### src/rtl/ama_riscv_alu_arb.sv
`default_nettype none
// ============================================================================
//  Module   : ama_riscv_alu_arb
//  Purpose  : Shares one combinational ALU between two requesters (r0: main
//             EX path, r1: auxiliary unit). Each requester has valid/ready
//             request and response channels. A single-entry operand stage
//             drives the ALU. Arbitration is round-robin or fixed priority,
//             and each requester has a saturating grant counter.
//  Revision : 1.0  initial release
// ============================================================================
module ama_riscv_alu_arb #(
    parameter int              RR_EN      = 1,   // 1: round-robin, 0: r0 always wins
    parameter int              CNT_W      = 16,  // grant counter width
    parameter int              ARCH_W     = 32,  // operand / result width
    parameter int              OP_W       = 4,   // ALU opcode width
    parameter logic [OP_W-1:0] ALU_OP_OFF = '0   // opcode driven when ALU is idle
) (
    input  logic              clk,
    input  logic              rst_n,

    // requester 0
    input  logic              r0_req_valid_i,
    output logic              r0_req_ready_o,
    input  logic [OP_W-1:0]   r0_op_i,
    input  logic [ARCH_W-1:0] r0_a_i,
    input  logic [ARCH_W-1:0] r0_b_i,
    output logic              r0_rsp_valid_o,
    input  logic              r0_rsp_ready_i,
    output logic [ARCH_W-1:0] r0_rsp_s_o,

    // requester 1
    input  logic              r1_req_valid_i,
    output logic              r1_req_ready_o,
    input  logic [OP_W-1:0]   r1_op_i,
    input  logic [ARCH_W-1:0] r1_a_i,
    input  logic [ARCH_W-1:0] r1_b_i,
    output logic              r1_rsp_valid_o,
    input  logic              r1_rsp_ready_i,
    output logic [ARCH_W-1:0] r1_rsp_s_o,

    // shared ALU
    output logic [OP_W-1:0]   alu_op_o,
    output logic [ARCH_W-1:0] alu_a_o,
    output logic [ARCH_W-1:0] alu_b_o,
    input  logic [ARCH_W-1:0] alu_s_i,

    // grant statistics
    output logic [CNT_W-1:0]  r0_grant_cnt_o,
    output logic [CNT_W-1:0]  r1_grant_cnt_o
);

    localparam logic             RR      = (RR_EN != 0);
    localparam logic [CNT_W-1:0] CNT_ONE = {{(CNT_W-1){1'b0}}, 1'b1};

    // operand stage and arbitration state
    logic              stg_vld_q;
    logic              stg_own_q;
    logic [OP_W-1:0]   stg_op_q;
    logic [ARCH_W-1:0] stg_a_q;
    logic [ARCH_W-1:0] stg_b_q;
    logic              rr_ptr_q;
    logic [CNT_W-1:0]  cnt0_q;
    logic [CNT_W-1:0]  cnt1_q;

    logic              w_own_rsp_rdy;
    logic              w_drain;
    logic              w_free;
    logic              w_any;
    logic              w_gnt;
    logic              w_acc;
    logic [OP_W-1:0]   w_acc_op;
    logic [ARCH_W-1:0] w_acc_a;
    logic [ARCH_W-1:0] w_acc_b;

    // Arbitration: only the current owner's rsp_ready can free the stage, so
    // the non-owner's rsp_ready never influences request acceptance.
    always_comb begin
        w_own_rsp_rdy = stg_own_q ? r1_rsp_ready_i : r0_rsp_ready_i;
        w_drain       = stg_vld_q & w_own_rsp_rdy;
        w_free        = ~stg_vld_q | w_drain;
        w_any         = r0_req_valid_i | r1_req_valid_i;
        if (r0_req_valid_i && r1_req_valid_i) begin
            w_gnt = RR ? rr_ptr_q : 1'b0;
        end else begin
            w_gnt = r1_req_valid_i;
        end
        // rst_n gating keeps both readies low while reset is asserted
        w_acc          = w_free & w_any & rst_n;
        r0_req_ready_o = w_acc & ~w_gnt;
        r1_req_ready_o = w_acc &  w_gnt;
        w_acc_op       = w_gnt ? r1_op_i : r0_op_i;
        w_acc_a        = w_gnt ? r1_a_i  : r0_a_i;
        w_acc_b        = w_gnt ? r1_b_i  : r0_b_i;
    end

    // Operand stage: load on accept, empty on drain without a new accept.
    always_ff @(posedge clk or negedge rst_n) begin
        if (!rst_n) begin
            stg_vld_q <= 1'b0;
            stg_own_q <= 1'b0;
            stg_op_q  <= ALU_OP_OFF;
            stg_a_q   <= '0;
            stg_b_q   <= '0;
        end else if (w_acc) begin
            stg_vld_q <= 1'b1;
            stg_own_q <= w_gnt;
            stg_op_q  <= w_acc_op;
            stg_a_q   <= w_acc_a;
            stg_b_q   <= w_acc_b;
        end else if (w_drain) begin
            stg_vld_q <= 1'b0;
        end
    end

    // Round-robin pointer prefers the requester that was not just granted.
    always_ff @(posedge clk or negedge rst_n) begin
        if (!rst_n) begin
            rr_ptr_q <= 1'b0;
        end else if (RR && w_acc) begin
            rr_ptr_q <= ~w_gnt;
        end
    end

    // Saturating grant counters, one per requester.
    always_ff @(posedge clk or negedge rst_n) begin
        if (!rst_n) begin
            cnt0_q <= '0;
            cnt1_q <= '0;
        end else begin
            if (w_acc && !w_gnt && (cnt0_q != '1)) begin
                cnt0_q <= cnt0_q + CNT_ONE;
            end
            if (w_acc && w_gnt && (cnt1_q != '1)) begin
                cnt1_q <= cnt1_q + CNT_ONE;
            end
        end
    end

    // Outputs: ALU inputs are quiet when idle, results are zero unless valid.
    always_comb begin
        alu_op_o       = stg_vld_q ? stg_op_q : ALU_OP_OFF;
        alu_a_o        = stg_vld_q ? stg_a_q  : '0;
        alu_b_o        = stg_vld_q ? stg_b_q  : '0;
        r0_rsp_valid_o = stg_vld_q & ~stg_own_q;
        r1_rsp_valid_o = stg_vld_q &  stg_own_q;
        r0_rsp_s_o     = r0_rsp_valid_o ? alu_s_i : '0;
        r1_rsp_s_o     = r1_rsp_valid_o ? alu_s_i : '0;
        r0_grant_cnt_o = cnt0_q;
        r1_grant_cnt_o = cnt1_q;
    end

endmodule
`default_nettype wire

### config.mk
export PLATFORM = asap7
export DESIGN_NAME = ama_riscv_alu_arb
export DESIGN_NICKNAME = d
export VERILOG_FILES = /design/src/rtl/ama_riscv_alu_arb.sv
export SDC_FILE = /design/constraint.sdc
export NUM_CORES = 1
export LEC_CHECK = 0
export BUFFER_PORTS_ARGS = -buffer_cell BUFx2_ASAP7_75t_R
export CAP_MARGIN = 40
export CELL_PAD_IN_SITES_DETAIL_PLACEMENT = 1
export CELL_PAD_IN_SITES_GLOBAL_PLACEMENT = 1
export CORE_MARGIN = 1
export CORE_UTILIZATION = 35
export CORNER = WC
export DETAILED_ROUTE_END_ITERATION = 12
export GPL_ROUTABILITY_DRIVEN = 0
export PLACE_DENSITY_LB_ADDON = 0.1
export SLEW_MARGIN = 20
export SYNTH_ARGS = -nofsm -noshare
export SYNTH_HDL_FRONTEND = slang
export SYNTH_SLANG_ARGS = --single-unit
### constraint.sdc
# times in ps, capacitances in fF
create_clock -name clk -period 480 [get_ports clk]
set_input_delay 0 -clock clk [delete_from_list [all_inputs] [get_ports clk]]
set_output_delay 0 -clock clk [all_outputs]
set_load 2 [all_outputs]
# Word level (Yosys, flattened, before mapping)
# Cells that the tools add are included.
# word_totals
register_bits	103
inputBits	174
output_inout_bits	168
word_cells	43
# op_classes
n_addsub	2
eq_ne	2
mux	12
bitwise_logic	12
reduce_logical	7
# op_table
operator	n
32-bit 2-to-1 mux	6
16-bit by 1-bit adder with 16-bit output, second input constant	2
16-bit != test, second input constant	2
4-bit 2-to-1 mux	2
1-bit AND	7
1-bit logical AND	5
1-bit 2-to-1 mux	4
1-bit inverter	3
1-bit OR	2
2-bit nonzero test	1
1-bit zero test	1

# Depth between registers and ports, before layout
# Gate-level depths: netlist of run 1.
# depth
depth_word	7
depth_mapped	8
ltp_nobuf	5

# Worst setup path before layout of run 1
# OpenSTA, ideal clock, no wires.
# synth_timing
path_kind	reg-to-reg
start	register cnt0_q[9] (netlist: r0_grant_cnt_o[9])
end	register cnt0_q[5] (netlist: r0_grant_cnt_o[5])
setup_time_ps	39.4
t_arrival_ps	419.1
t_required_ps	440.6
setup_slack_ps	21.5
stages_incl_launch_ff	7
path_buffers	1
period_less_slack_ps	458.5
cell_sequence	DFFASRHQNx1 OR4x1 OR5x1 OA211x2 BUFx6f AND3x2 XNOR2x1
# synth_via
elab_chain_len	2
# synth_lines
element	line	text
start, declared	62	logic [CNT_W-1:0] cnt0_q;
start signal, assigned	131	cnt0_q <= cnt0_q + CNT_ONE;
16-bit != test	130	if (w_acc && !w_gnt && (cnt0_q != '1)) begin
1-bit logical AND	130	
# No other way between the ends.
# A chain may end at the register's enable or synchronous reset.

# Worst setup path in the final report of run 1
# layout_timing
start	register stg_vld_q
end	output port r0_rsp_s_o[21]
# layout_via
elab_chain_len	2
# layout_lines
element	line	text
start, declared	56	logic stg_vld_q;
start signal, assigned	99	stg_vld_q <= 1'b0;
start signal, assigned	105	stg_vld_q <= 1'b1;
start signal, assigned	111	stg_vld_q <= 1'b0;
1-bit AND	144	r0_rsp_valid_o = stg_vld_q & ~stg_own_q;
32-bit 2-to-1 mux	146	r0_rsp_s_o = r0_rsp_valid_o ? alu_s_i : '0;
end, declared	29	output logic [ARCH_W-1:0] r0_rsp_s_o,
# No other way between the ends.

==> results of run 1 <==
-- power by group through the flow --
stage          Sequential [W]  Combinational, W  Clock (W)
6_report             0.000367          0.000577   0.000115
5_1_grt              0.000372          0.000597   0.000121
4_1_cts              0.000362          0.000535   0.000114
3_5_place_dp         0.000368          0.000505          0
3_3_place_gp         0.000367          0.000503          0
2_1_floorplan        0.000362          0.000342          0
-- worst max-delay path: stages (launching register included) --
cell and delay (ps):
DFFASRHQNx1 123, BUFx16f 62, INVx2 22, BUFx4f 61, AND3x1 55, BUFx2 37
-- cells by family (layout without fill, tap and decap cells) --
group,Yosys count,count (layout),synth area share (%)
AOI/OAI and AO/OA,85,85,16.97
xor gates and xnor gates,23,23,4.676
buffers and inverters,152,908,9.834
DFF,103,103,47.80
other,1,103,0.05354
and+or+nand+nor,189,189,20.67
-- final timing paths --
path                            slack [ps]  cells after the start                           from                              to
worst max-delay path                     9                      5          stg_vld_q$_DFFE_PN0P_                  r0_rsp_s_o[21]
worst min-delay path                    11                      5                     r1_a_i[14]         stg_a_q[14]$_DFFE_PN0P_
worst max register to register          13                      7          stg_vld_q$_DFFE_PN0P_         stg_a_q[12]$_DFFE_PN0P_
worst min register to register          90                      1  r1_grant_cnt_o[3]$_DFFE_PN0P_   r1_grant_cnt_o[3]$_DFFE_PN0P_
max in group asynchronous              237                      6                          rst_n         stg_op_q[1]$_DFFE_PN0P_
min in group asynchronous               16                      5                          rst_n  r1_grant_cnt_o[15]$_DFFE_PN0P_
-- per-layer routing --
layer  up-vias  global-route usage [%]  wire length (um)
M2        5195                   25.59              1219
M1        3473                       -                 -
M5           2                   3.975               211
M7           -                       0                 4
M3         873                   24.09              1982
M4         229                   4.441               432
M6           2                       0                 0
-- registers in the layout (all words and copies together) (netlist names) --
name	flops
stg_op_q	4
r1_grant_cnt_o	16
stg_b_q	32
stg_vld_q	1
r0_grant_cnt_o	16
stg_own_q	1
rr_ptr_q	1
stg_a_q	32
-- layout by cell type, fill, tap and decap left out, types with 6 or more instances in the layout --
cell type | synthesis | final
XNOR2x1 | 9 | 9
XNOR2x2 | 14 | 14
AOI21x1 | 7 | 7
AND3x1 | 45 | 45
BUFx2 | 37 | 771
DFFASRHQNx1 | 103 | 103
AO222x2 | 68 | 68
AND2x2 | 37 | 37
OR3x1 | 6 | 6
INVx1 | 108 | 106
NOR2x1 | 81 | 81
TIEHIx1 | 1 | 103
BUFx4 | 0 | 10
-- what timing repair did --
item / 4_1_cts / 5_1_grt
pin swaps: 0 / 1
hold buffers: 222 / 192
endpoints found under the hold margin: 117 / 68
setup buffers: 2 / 2
setup endpoints to repair: 67 / 102
resized for setup: 13 / 7
-- metrics by stage --
stage	instance area, um2	power (W)	utilization, %	std cells	hold slack (ps)
floorplan	86.15	0.0007038	-	655	-28.25
finish	146.4	0.001059	63.56	1523	10.72
detailed placement	113.2	0.0008723	49.16	1089	12.63
CTS	132.1	0.001011	57.35	1329	-64.21
global route	146.4	0.001090	63.56	1523	5.525
global placement	113.2	0.0008695	49.16	1089	12.18
-- layout make-up --
cell class | count | area share (%)
Tie cell | 103 | 3.078
Clock buffer | 12 | 0.8468
Multi-Input combinational cell | 297 | 23.67
Sequential cell | 103 | 26.68
Tap cell | 112 | 2.232
Clock inverter | 4 | 0.5977
Timing Repair Buffer | 782 | 39.57
Inverter | 110 | 3.327
==> flow_metrics.tcl, run 1 <==
set metrics [dict create \
    outcome "finished, final reports clean" \
    routedWlPerCell_um 2.529 \
    dr.pass1.iters 4 \
    portBuffers 341 \
    intPower_w 0.0006198 \
    yosys.cell_count.top_type "INVx1" \
    synthCells 553 \
    cp_max_fo 70 \
    synth_top_cell_area_share_pct 47.80 \
    antennaDiodeCount 0 \
    start_util_pct 35.48 \
    ant_nets 0 \
    n_fill_cell 1999 \
    viasPerCell 6.418 \
    arrival_ps 471 \
    fmax_mhz 2124 \
    p_comb_share_pct 54.5 \
    ys_seq_area_share_pct 47.80 \
    p_switching_w 0.0004377 \
    setup_ws_ps 9.173 \
    cts_tree "done" \
    tightest_slew_ps 185.3 \
    grt_pass1_wl_um 4525 \
    crit_type "flip-flop to output port" \
    dpl_worst_slack_ps 26.01 \
    ys_warn_count 1 \
    powerDensity_mw_per_mm2 7237 \
    synth.cell_area_um2 81.69 \
    dieArea_um2 298.5 \
    ys.flop_type "DFFASRHQNx1" \
    cp-start-kind "flip-flop" \
    multi_input_area_um2 34.64 \
    end_kind "output port" \
    clkPwrFrac_pct 10.8 \
    ff_latch_area_um2 39.05 \
    synth-async-reset-ratio_pct 100.0 \
    drive_gt1_share_pct 66.19 \
    slew_viol_final 0 \
    clk_pin_slew_ps 54 \
    cts_made_buffers 9 \
    coreArea_um2 230.2 \
    worstSkewPairLatency_ps 99 \
    synth.distinct_cells 27 \
    finalCriticalPeriod_ps 470.8 \
    root_buffer "BUFx4" \
    final_hold_viol_count 0 \
    maxCapViolations 0 \
    grt_usage_pct 11.85 \
    initialDrtViolationCount 172 \
    ios 342 \
    switching_share_pct 41.33 \
    die_h_um 17.28 \
    worstPathRequired_ps 480 \
    irDropWorstVdd_mv 3.837 \
    area_growth_pct 79.15 \
    std_cell_rows 56 \
    tns_ps 0 \
    pwr-share-seq_pct 34.7 \
    synth.area.top_cells "DFFASRHQNx1, AO222x2, NOR2x1" \
    relSlewSlack_pct 42.09 \
    detailed_place_hpwl_um 2000 \
    cts_sinks 103 \
    h-tree-depth 3 \
    yosysTopAreaCell "DFFASRHQNx1" \
    gr-total-overflow 0 \
    clk_path_buf_depth 2 \
    synth.avg_cell_area_um2 0.1477 \
    ys_top_cells_by_count "INVx1, DFFASRHQNx1, NOR2x1" \
    grt_pass1_vias 8201 \
    yosys_register_bits 103 \
    drc 0 \
    fin_nets 1580 \
    finalSetupViolCount 0 \
    grt_max_degree 71 \
    finalCritPeriodShare_pct 98.09 \
    die_w_um 17.28 \
    fin_skew_ps 8.660 \
    wirelength_um 3851 \
    num_vias 9774 \
    p_leak_nw 1616 \
    grt_setup_unrepaired "yes" \
    hold_class "primary input to flip-flop" \
]
Power figures use the tool's default switching activity.
==> inputs of run 2 (changes only) <==
ABC_AREA = 1   (was not set)
CORE_UTILIZATION = 38   (was 35)
==> run 2 against run 1 <==
Critical path depth increased by 3. Sequential cell count unchanged. Clock power increased by 3%. Hold slack improved by 0.67 ps. Highest routed layer is now M5. Register-to-register slack improved by 6 ps. Wire length decreased by 0.78%. Maximum frequency increased by 2.1%. Largest cell class is now multi-input gates. Via count increased by 9.9%. Non-clock buffer count decreased by 58. Area after synthesis increased by 30%.
==> flow_metrics.tcl, run 2 <==
set metrics [dict create \
    n_fill_cell 2307 \
    ys_seq_area_share_pct 36.83 \
    crit_chain "BUFx3 -> NOR2x1 -> NOR2x1 -> AOI21x1 -> NAND2x2 -> BUFx6f -> OAI21x1 -> BUFx2" \
    synth.area.top_cells "DFFASRHQNx1, OAI21x1, AOI21x1" \
    power_w 0.001189 \
    crit_type "flip-flop to flip-flop" \
    worstReg2RegStart "stg_own_q$_DFFE_PN0P_" \
    grt_setup_unrepaired "yes" \
    m3_length_um 1997 \
    final_hold_viol_count 0 \
    worstSkewPairLatency_ps 102 \
    synth.cell_area_um2 106.0 \
    fin_nets 1746 \
    ant_nets 0 \
    whs_ps 11.39 \
    area_growth_pct 55.98 \
    cts_made_buffers 9 \
    r2r_setup_slack_ps 19 \
    dpl_worst_slack_ps 37.77 \
    tightest_slew_ps 204.7 \
    reg2reg_to "stg_op_q[3]$_DFFE_PN0P_" \
    clk_pin_slew_ps 49 \
    root_buffer "BUFx4" \
    synthCells 803 \
    cts_tree "done" \
    ios 342 \
    final_cell_mix "BUFx2, NOR2x1, DFFASRHQNx1, TIEHIx1, AND3x1" \
    die_w_um 18.70 \
    start_util_pct 38.70 \
    synth_top_cell_area_share_pct 36.83 \
    std_cell_rows 61 \
    drive_gt1_share_pct 51.49 \
    hold_class "primary input to flip-flop" \
    critPathMostFrequentCell "NOR2x1" \
    worstPathRequired_ps 556 \
    yosys_register_bits 103 \
    portBuffers 341 \
    initialDrtViolationCount 221 \
    slowest_delay_ps 124 \
    grt_pass1_wl_um 5232 \
    synth-async-reset-ratio_pct 100.0 \
    p_leak_nw 1881 \
    ys_warn_count 1 \
    outcome "finished, final reports clean" \
    multi_input_area_um2 59.47 \
    end_kind "flip-flop" \
    slew_viol_final 0 \
    finalCriticalPeriod_ps 461.0 \
    h-tree-depth 3 \
    yosys.cell_count.top_type "NOR2x1" \
    powerDensity_mw_per_mm2 7189 \
    yosysTopAreaCell "DFFASRHQNx1" \
    grt_max_degree 97 \
    reg_top3 "stg_a_q x32, stg_b_q x32" \
    num_vias 10740 \
    synth.distinct_cells 23 \
    wl_m2_um 1279 \
    finalCritPeriodShare_pct 96.05 \
    ff_latch_area_um2 39.05 \
    reg2reg_depth 8 \
    setup_ws_ps 18.97 \
    coreArea_um2 273.9 \
    ys.flop_type "DFFASRHQNx1" \
    maxCapViolations 0 \
    dr.pass1.iters 4 \
    finalSetupViolCount 0 \
    fin_skew_ps 9.686 \
    dieArea_um2 349.8 \
    relSlewSlack_pct 36.04 \
    layout_commonest_cell "BUFx2" \
    hp-start "r0_b_i[22]" \
    routedWlPerCell_um 2.249 \
    fin_util_pct 60.36 \
    hold_depth 6 \
    die_h_um 18.70 \
    arrival_ps 537 \
    crit_slowest_cell "DFFASRHQNx1" \
    wirelength_um 3821 \
    gr-total-overflow 0 \
    clk_path_buf_depth 2 \
    grt_usage_pct 11.63 \
    cts_sinks 103 \
    synth.avg_cell_area_um2 0.1320 \
    grt_pass1_vias 10140 \
    ys_top_cells_by_count "NOR2x1, DFFASRHQNx1, AND3x1" \
    cp-start-kind "flip-flop" \
    wl_m4_um 387 \
    drc 0 \
    cp_max_fo 27 \
    min_to "stg_b_q[22]$_DFFE_PN0P_" \
    top_layer "M5" \
    detailed_place_hpwl_um 2405 \
    irDropWorstVdd_mv 4.088 \
    viasPerCell 6.322 \
    antennaDiodeCount 0 \
    fmax_mhz 2169 \
]
run 2: worst max path at each step:
stage | slack [ps] | end | from | depth (start not counted)
after CTS | 4 | r0_rsp_s_o[5] | stg_vld_q$_DFFE_PN0P_ | 4
after detailed placement | 38 | r0_grant_cnt_o[9]$_DFFE_PN0P_ | stg_own_q$_DFFE_PN0P_ | 7
after floorplan | 77 | r0_grant_cnt_o[8]$_DFFE_PN0P_ | r0_grant_cnt_o[0]$_DFFE_PN0P_ | 8
final | 19 | stg_op_q[3]$_DFFE_PN0P_ | stg_own_q$_DFFE_PN0P_ | 8
after global placement | 48 | r0_grant_cnt_o[9]$_DFFE_PN0P_ | stg_own_q$_DFFE_PN0P_ | 7
after global routing | -5 | r0_req_ready_o | stg_own_q$_DFFE_PN0P_ | 6
run 2: area by class of cell:
type                            instances  area share (%)
Clock buffer                           10          0.6790
Inverter                               47           1.287
Clock inverter                          6          0.7848
Sequential cell                       103           23.61
Tap cell                              122           2.151
Tie cell                              103           2.725
Timing Repair Buffer                  724           32.79
Multi-Input combinational cell        584           35.97
run 2: logic make-up (layout without fill, tap and decap cells):
| family | Yosys count | after routing | share of synthesized area, % |
|---|---|---|---|
| buffers and inverters | 115 | 787 | 7.028 |
| XOR/XNOR | 19 | 19 | 2.888 |
| other | 1 | 103 | 0.04126 |
| AND/OR/NAND/NOR | 313 | 313 | 27.41 |
| flip-flops | 103 | 103 | 36.83 |
| AO/OA/AOI/OAI | 252 | 252 | 25.80 |
run 2: timing repair:
item	CTS	global route
gates resized for setup	6	9
hold buffers	273	79
endpoints found under the hold margin	174	88
setup buffers	1	0
cloned	0	0
setup endpoints to repair	35	126
pin swaps	0	1
run 2: per-layer routing:
layer | GRT usage (%) | up-vias
M3 | 24.99 | 683
M4 | 3.837 | 165
M5 | 2.595 | 0
M7 | 0 | -
M2 | 25.19 | 5790
M6 | 0 | 0
M1 | - | 4103
run 2: stage by stage:
step / instances / cell area, um2 / setup TNS [ps]
floorplan: 905 / 110.5 / 0
global placement: 1328 / 136.2 / 0
detailed placement: 1328 / 136.2 / 0
CTS: 1618 / 158.7 / 0
global route: 1699 / 165.4 / -4.621
finish: 1699 / 165.4 / 0
run 2: power by group:
group          switching, W  internal [W]
Combinational      0.000389      0.000340
Clock             0.0000773     0.0000417
Sequential        0.0000590      0.000280
Total              0.000525      0.000662
run 2: worst max-delay path, delay by kind of cell (launching register included):
kind,cells,cell delay (ps)
buf+inv,3,142
flops,1,124
compound gates,2,76
simple gates,3,81
==> inputs of run 3 (changes only) <==
RECOVER_POWER = 25   (was not set)
==> run 3 against run 2 <==
Sequential cell count did not move. Combinational power barely moved. Core utilization fell by 0.25 points. Sequential share of layout area up 0.098 points. Clock skew down 0.31 ps. Register-to-register slack barely moved. Critical path type unchanged.
==> flow_metrics.tcl, run 3 (same netlist as run 2, synthesis figures left out) <==
set metrics [dict create \
    p_switching_w 0.0005253 \
    crit_chain "NAND2x1 -> BUFx6f -> AND3x1 -> AOI21x1 -> BUFx2 -> OAI21x1 -> BUFx2" \
    arrival_ps 537 \
    die_w_um 18.70 \
    fin_skew_ps 9.374 \
    root_buffer "BUFx4" \
    dp.cells 1328 \
    grt_pass1_wl_um 5232 \
    r2r_setup_slack_ps 18 \
    p_comb_share_pct 61.4 \
    outcome "finished, final reports clean" \
    antennaDiodeCount 0 \
    tns_ps 0 \
    switching_share_pct 44.23 \
    start_util_pct 38.70 \
    grt_usage_pct 11.63 \
    reg2reg_depth 7 \
    maxCapViolations 0 \
    layout_commonest_cell "BUFx2" \
    finalCriticalPeriod_ps 462.3 \
    drive_gt1_share_pct 51.49 \
    h-tree-depth 3 \
    clk_pin_slew_ps 50 \
    final_hold_viol_count 0 \
    initialDrtViolationCount 218 \
    tightest_slew_ps 301.9 \
    slowest_delay_ps 108 \
    reg2reg_to "stg_b_q[16]$_DFFE_PN0P_" \
    p_leak_nw 1864 \
    final_cell_mix "BUFx2, NOR2x1, DFFASRHQNx1, TIEHIx1, AND3x1" \
    min_to "stg_b_q[22]$_DFFE_PN0P_" \
    cts_sinks 103 \
    dieArea_um2 349.8 \
    cts_made_buffers 9 \
    viasPerCell 6.308 \
    worstSkewPairLatency_ps 102 \
    top_layer "M5" \
    fmax_mhz 2163 \
    grt_setup_unrepaired "yes" \
    crit_type "flip-flop to flip-flop" \
    fin_util_pct 60.11 \
    slew_viol_final 0 \
    grt_max_degree 97 \
    fin_nets 1746 \
    worstPathRequired_ps 555 \
    coreArea_um2 273.9 \
    cp-start-kind "flip-flop" \
    hold_class "primary input to flip-flop" \
    portBuffers 341 \
    area_growth_pct 55.33 \
    reg_top3 "stg_a_q x32, stg_b_q x32" \
    std_cell_rows 61 \
    intPower_w 0.0006606 \
    instances_no_fill 1699 \
    drc 0 \
    irDropWorstVdd_mv 4.086 \
    cts_tree "done" \
    grt_pass1_vias 10140 \
    wl_m2_um 1285 \
    gr-total-overflow 0 \
    m3_length_um 1999 \
    routedWlPerCell_um 2.251 \
    wl_m4_um 382 \
    wirelength_um 3824 \
    num_vias 10720 \
    end_kind "flip-flop" \
    hp-start "r0_b_i[22]" \
    crit_slowest_cell "DFFASRHQNx1" \
    worstReg2RegStart "rr_ptr_q$_DFFE_PN0P_" \
    dr.pass1.iters 4 \
    clkPwrFrac_pct 10.0 \
    cp_max_fo 68 \
    finalSetupViolCount 0 \
    detailed_place_hpwl_um 2405 \
    pwr-share-seq_pct 28.6 \
    die_h_um 18.70 \
    ant_nets 0 \
    ios 342 \
    powerDensity_mw_per_mm2 7213 \
    clk_path_buf_depth 2 \
    hold_depth 6 \
    relSlewSlack_pct 5.664 \
    finalCritPeriodShare_pct 96.31 \
    critPathMostFrequentCell "BUFx2" \
]
## run 3: what timing repair did
| action | in CTS | in global routing |
|---|---|---|
| gates resized for setup | 6 | 9 |
| setup buffers | 1 | 0 |
| endpoints found under the hold margin | 174 | 88 |
| hold buffers | 273 | 79 |
| pin swaps | 0 | 1 |
| setup endpoints to repair | 35 | 126 |
## run 3: metal layers
layer	vias to the layer above	global-route usage [%]
M1	4103	-
M2	5795	25.19
M3	656	24.99
M4	163	3.837
M5	0	2.595
M6	0	0
M7	-	0
## run 3: cell type report
cell class,count,area [um2]
clock inverter,6,1.298
fill,2311,109.3
tie,103,4.505
timing repair buffer,724,53.54
clock buffer,10,1.123
multi-input combinational,584,59.47
tap,122,3.558
sequential,103,39.05
inverter,47,2.129
## run 3: per-stage QoR
stage | hold WS, ps | power (W) | cell area [um2] | setup slack, ps
final | 10.34 | 0.001188 | 164.7 | 17.70
after global routing | 4.237 | 0.001234 | 164.7 | -4.621
after CTS | -68.76 | 0.001166 | 158.7 | 3.582
after detailed placement | 7.896 | 0.0009502 | 136.2 | 37.77
after global placement | 7.912 | 0.0009451 | 136.2 | 47.63
after floorplan | -28.25 | 0.0007725 | 110.5 | 76.73
## run 3: how the worst max path moves through the flow
stage          slack (ps)                            end                     startpoint
2_1_floorplan          77  r0_grant_cnt_o[8]$_DFFE_PN0P_  r0_grant_cnt_o[0]$_DFFE_PN0P_
3_3_place_gp           48  r0_grant_cnt_o[9]$_DFFE_PN0P_          stg_own_q$_DFFE_PN0P_
3_5_place_dp           38  r0_grant_cnt_o[9]$_DFFE_PN0P_          stg_own_q$_DFFE_PN0P_
4_1_cts                 4                  r0_rsp_s_o[5]          stg_vld_q$_DFFE_PN0P_
5_1_grt                -5                 r0_req_ready_o          stg_own_q$_DFFE_PN0P_
6_report               18        stg_b_q[16]$_DFFE_PN0P_           rr_ptr_q$_DFFE_PN0P_
## run 3: worst max-delay path: cells and delay by family, from the launching register on
kind                   cells  cell delay (ps)
AND/OR/NAND/NOR            2              119
flip-flops                 1              108
AO/OA/AOI/OAI              2               37
buffers and inverters      3              162
## run 3: power groups by stage
stage	clock network, W	logic, W	registers, W
CTS	0.000121	0.000707	0.000338
finish	0.000119	0.000729	0.000340
detailed placement	0	0.000605	0.000345
global route	0.000127	0.000763	0.000345
global placement	0	0.000602	0.000343
floorplan	0	0.000438	0.000334
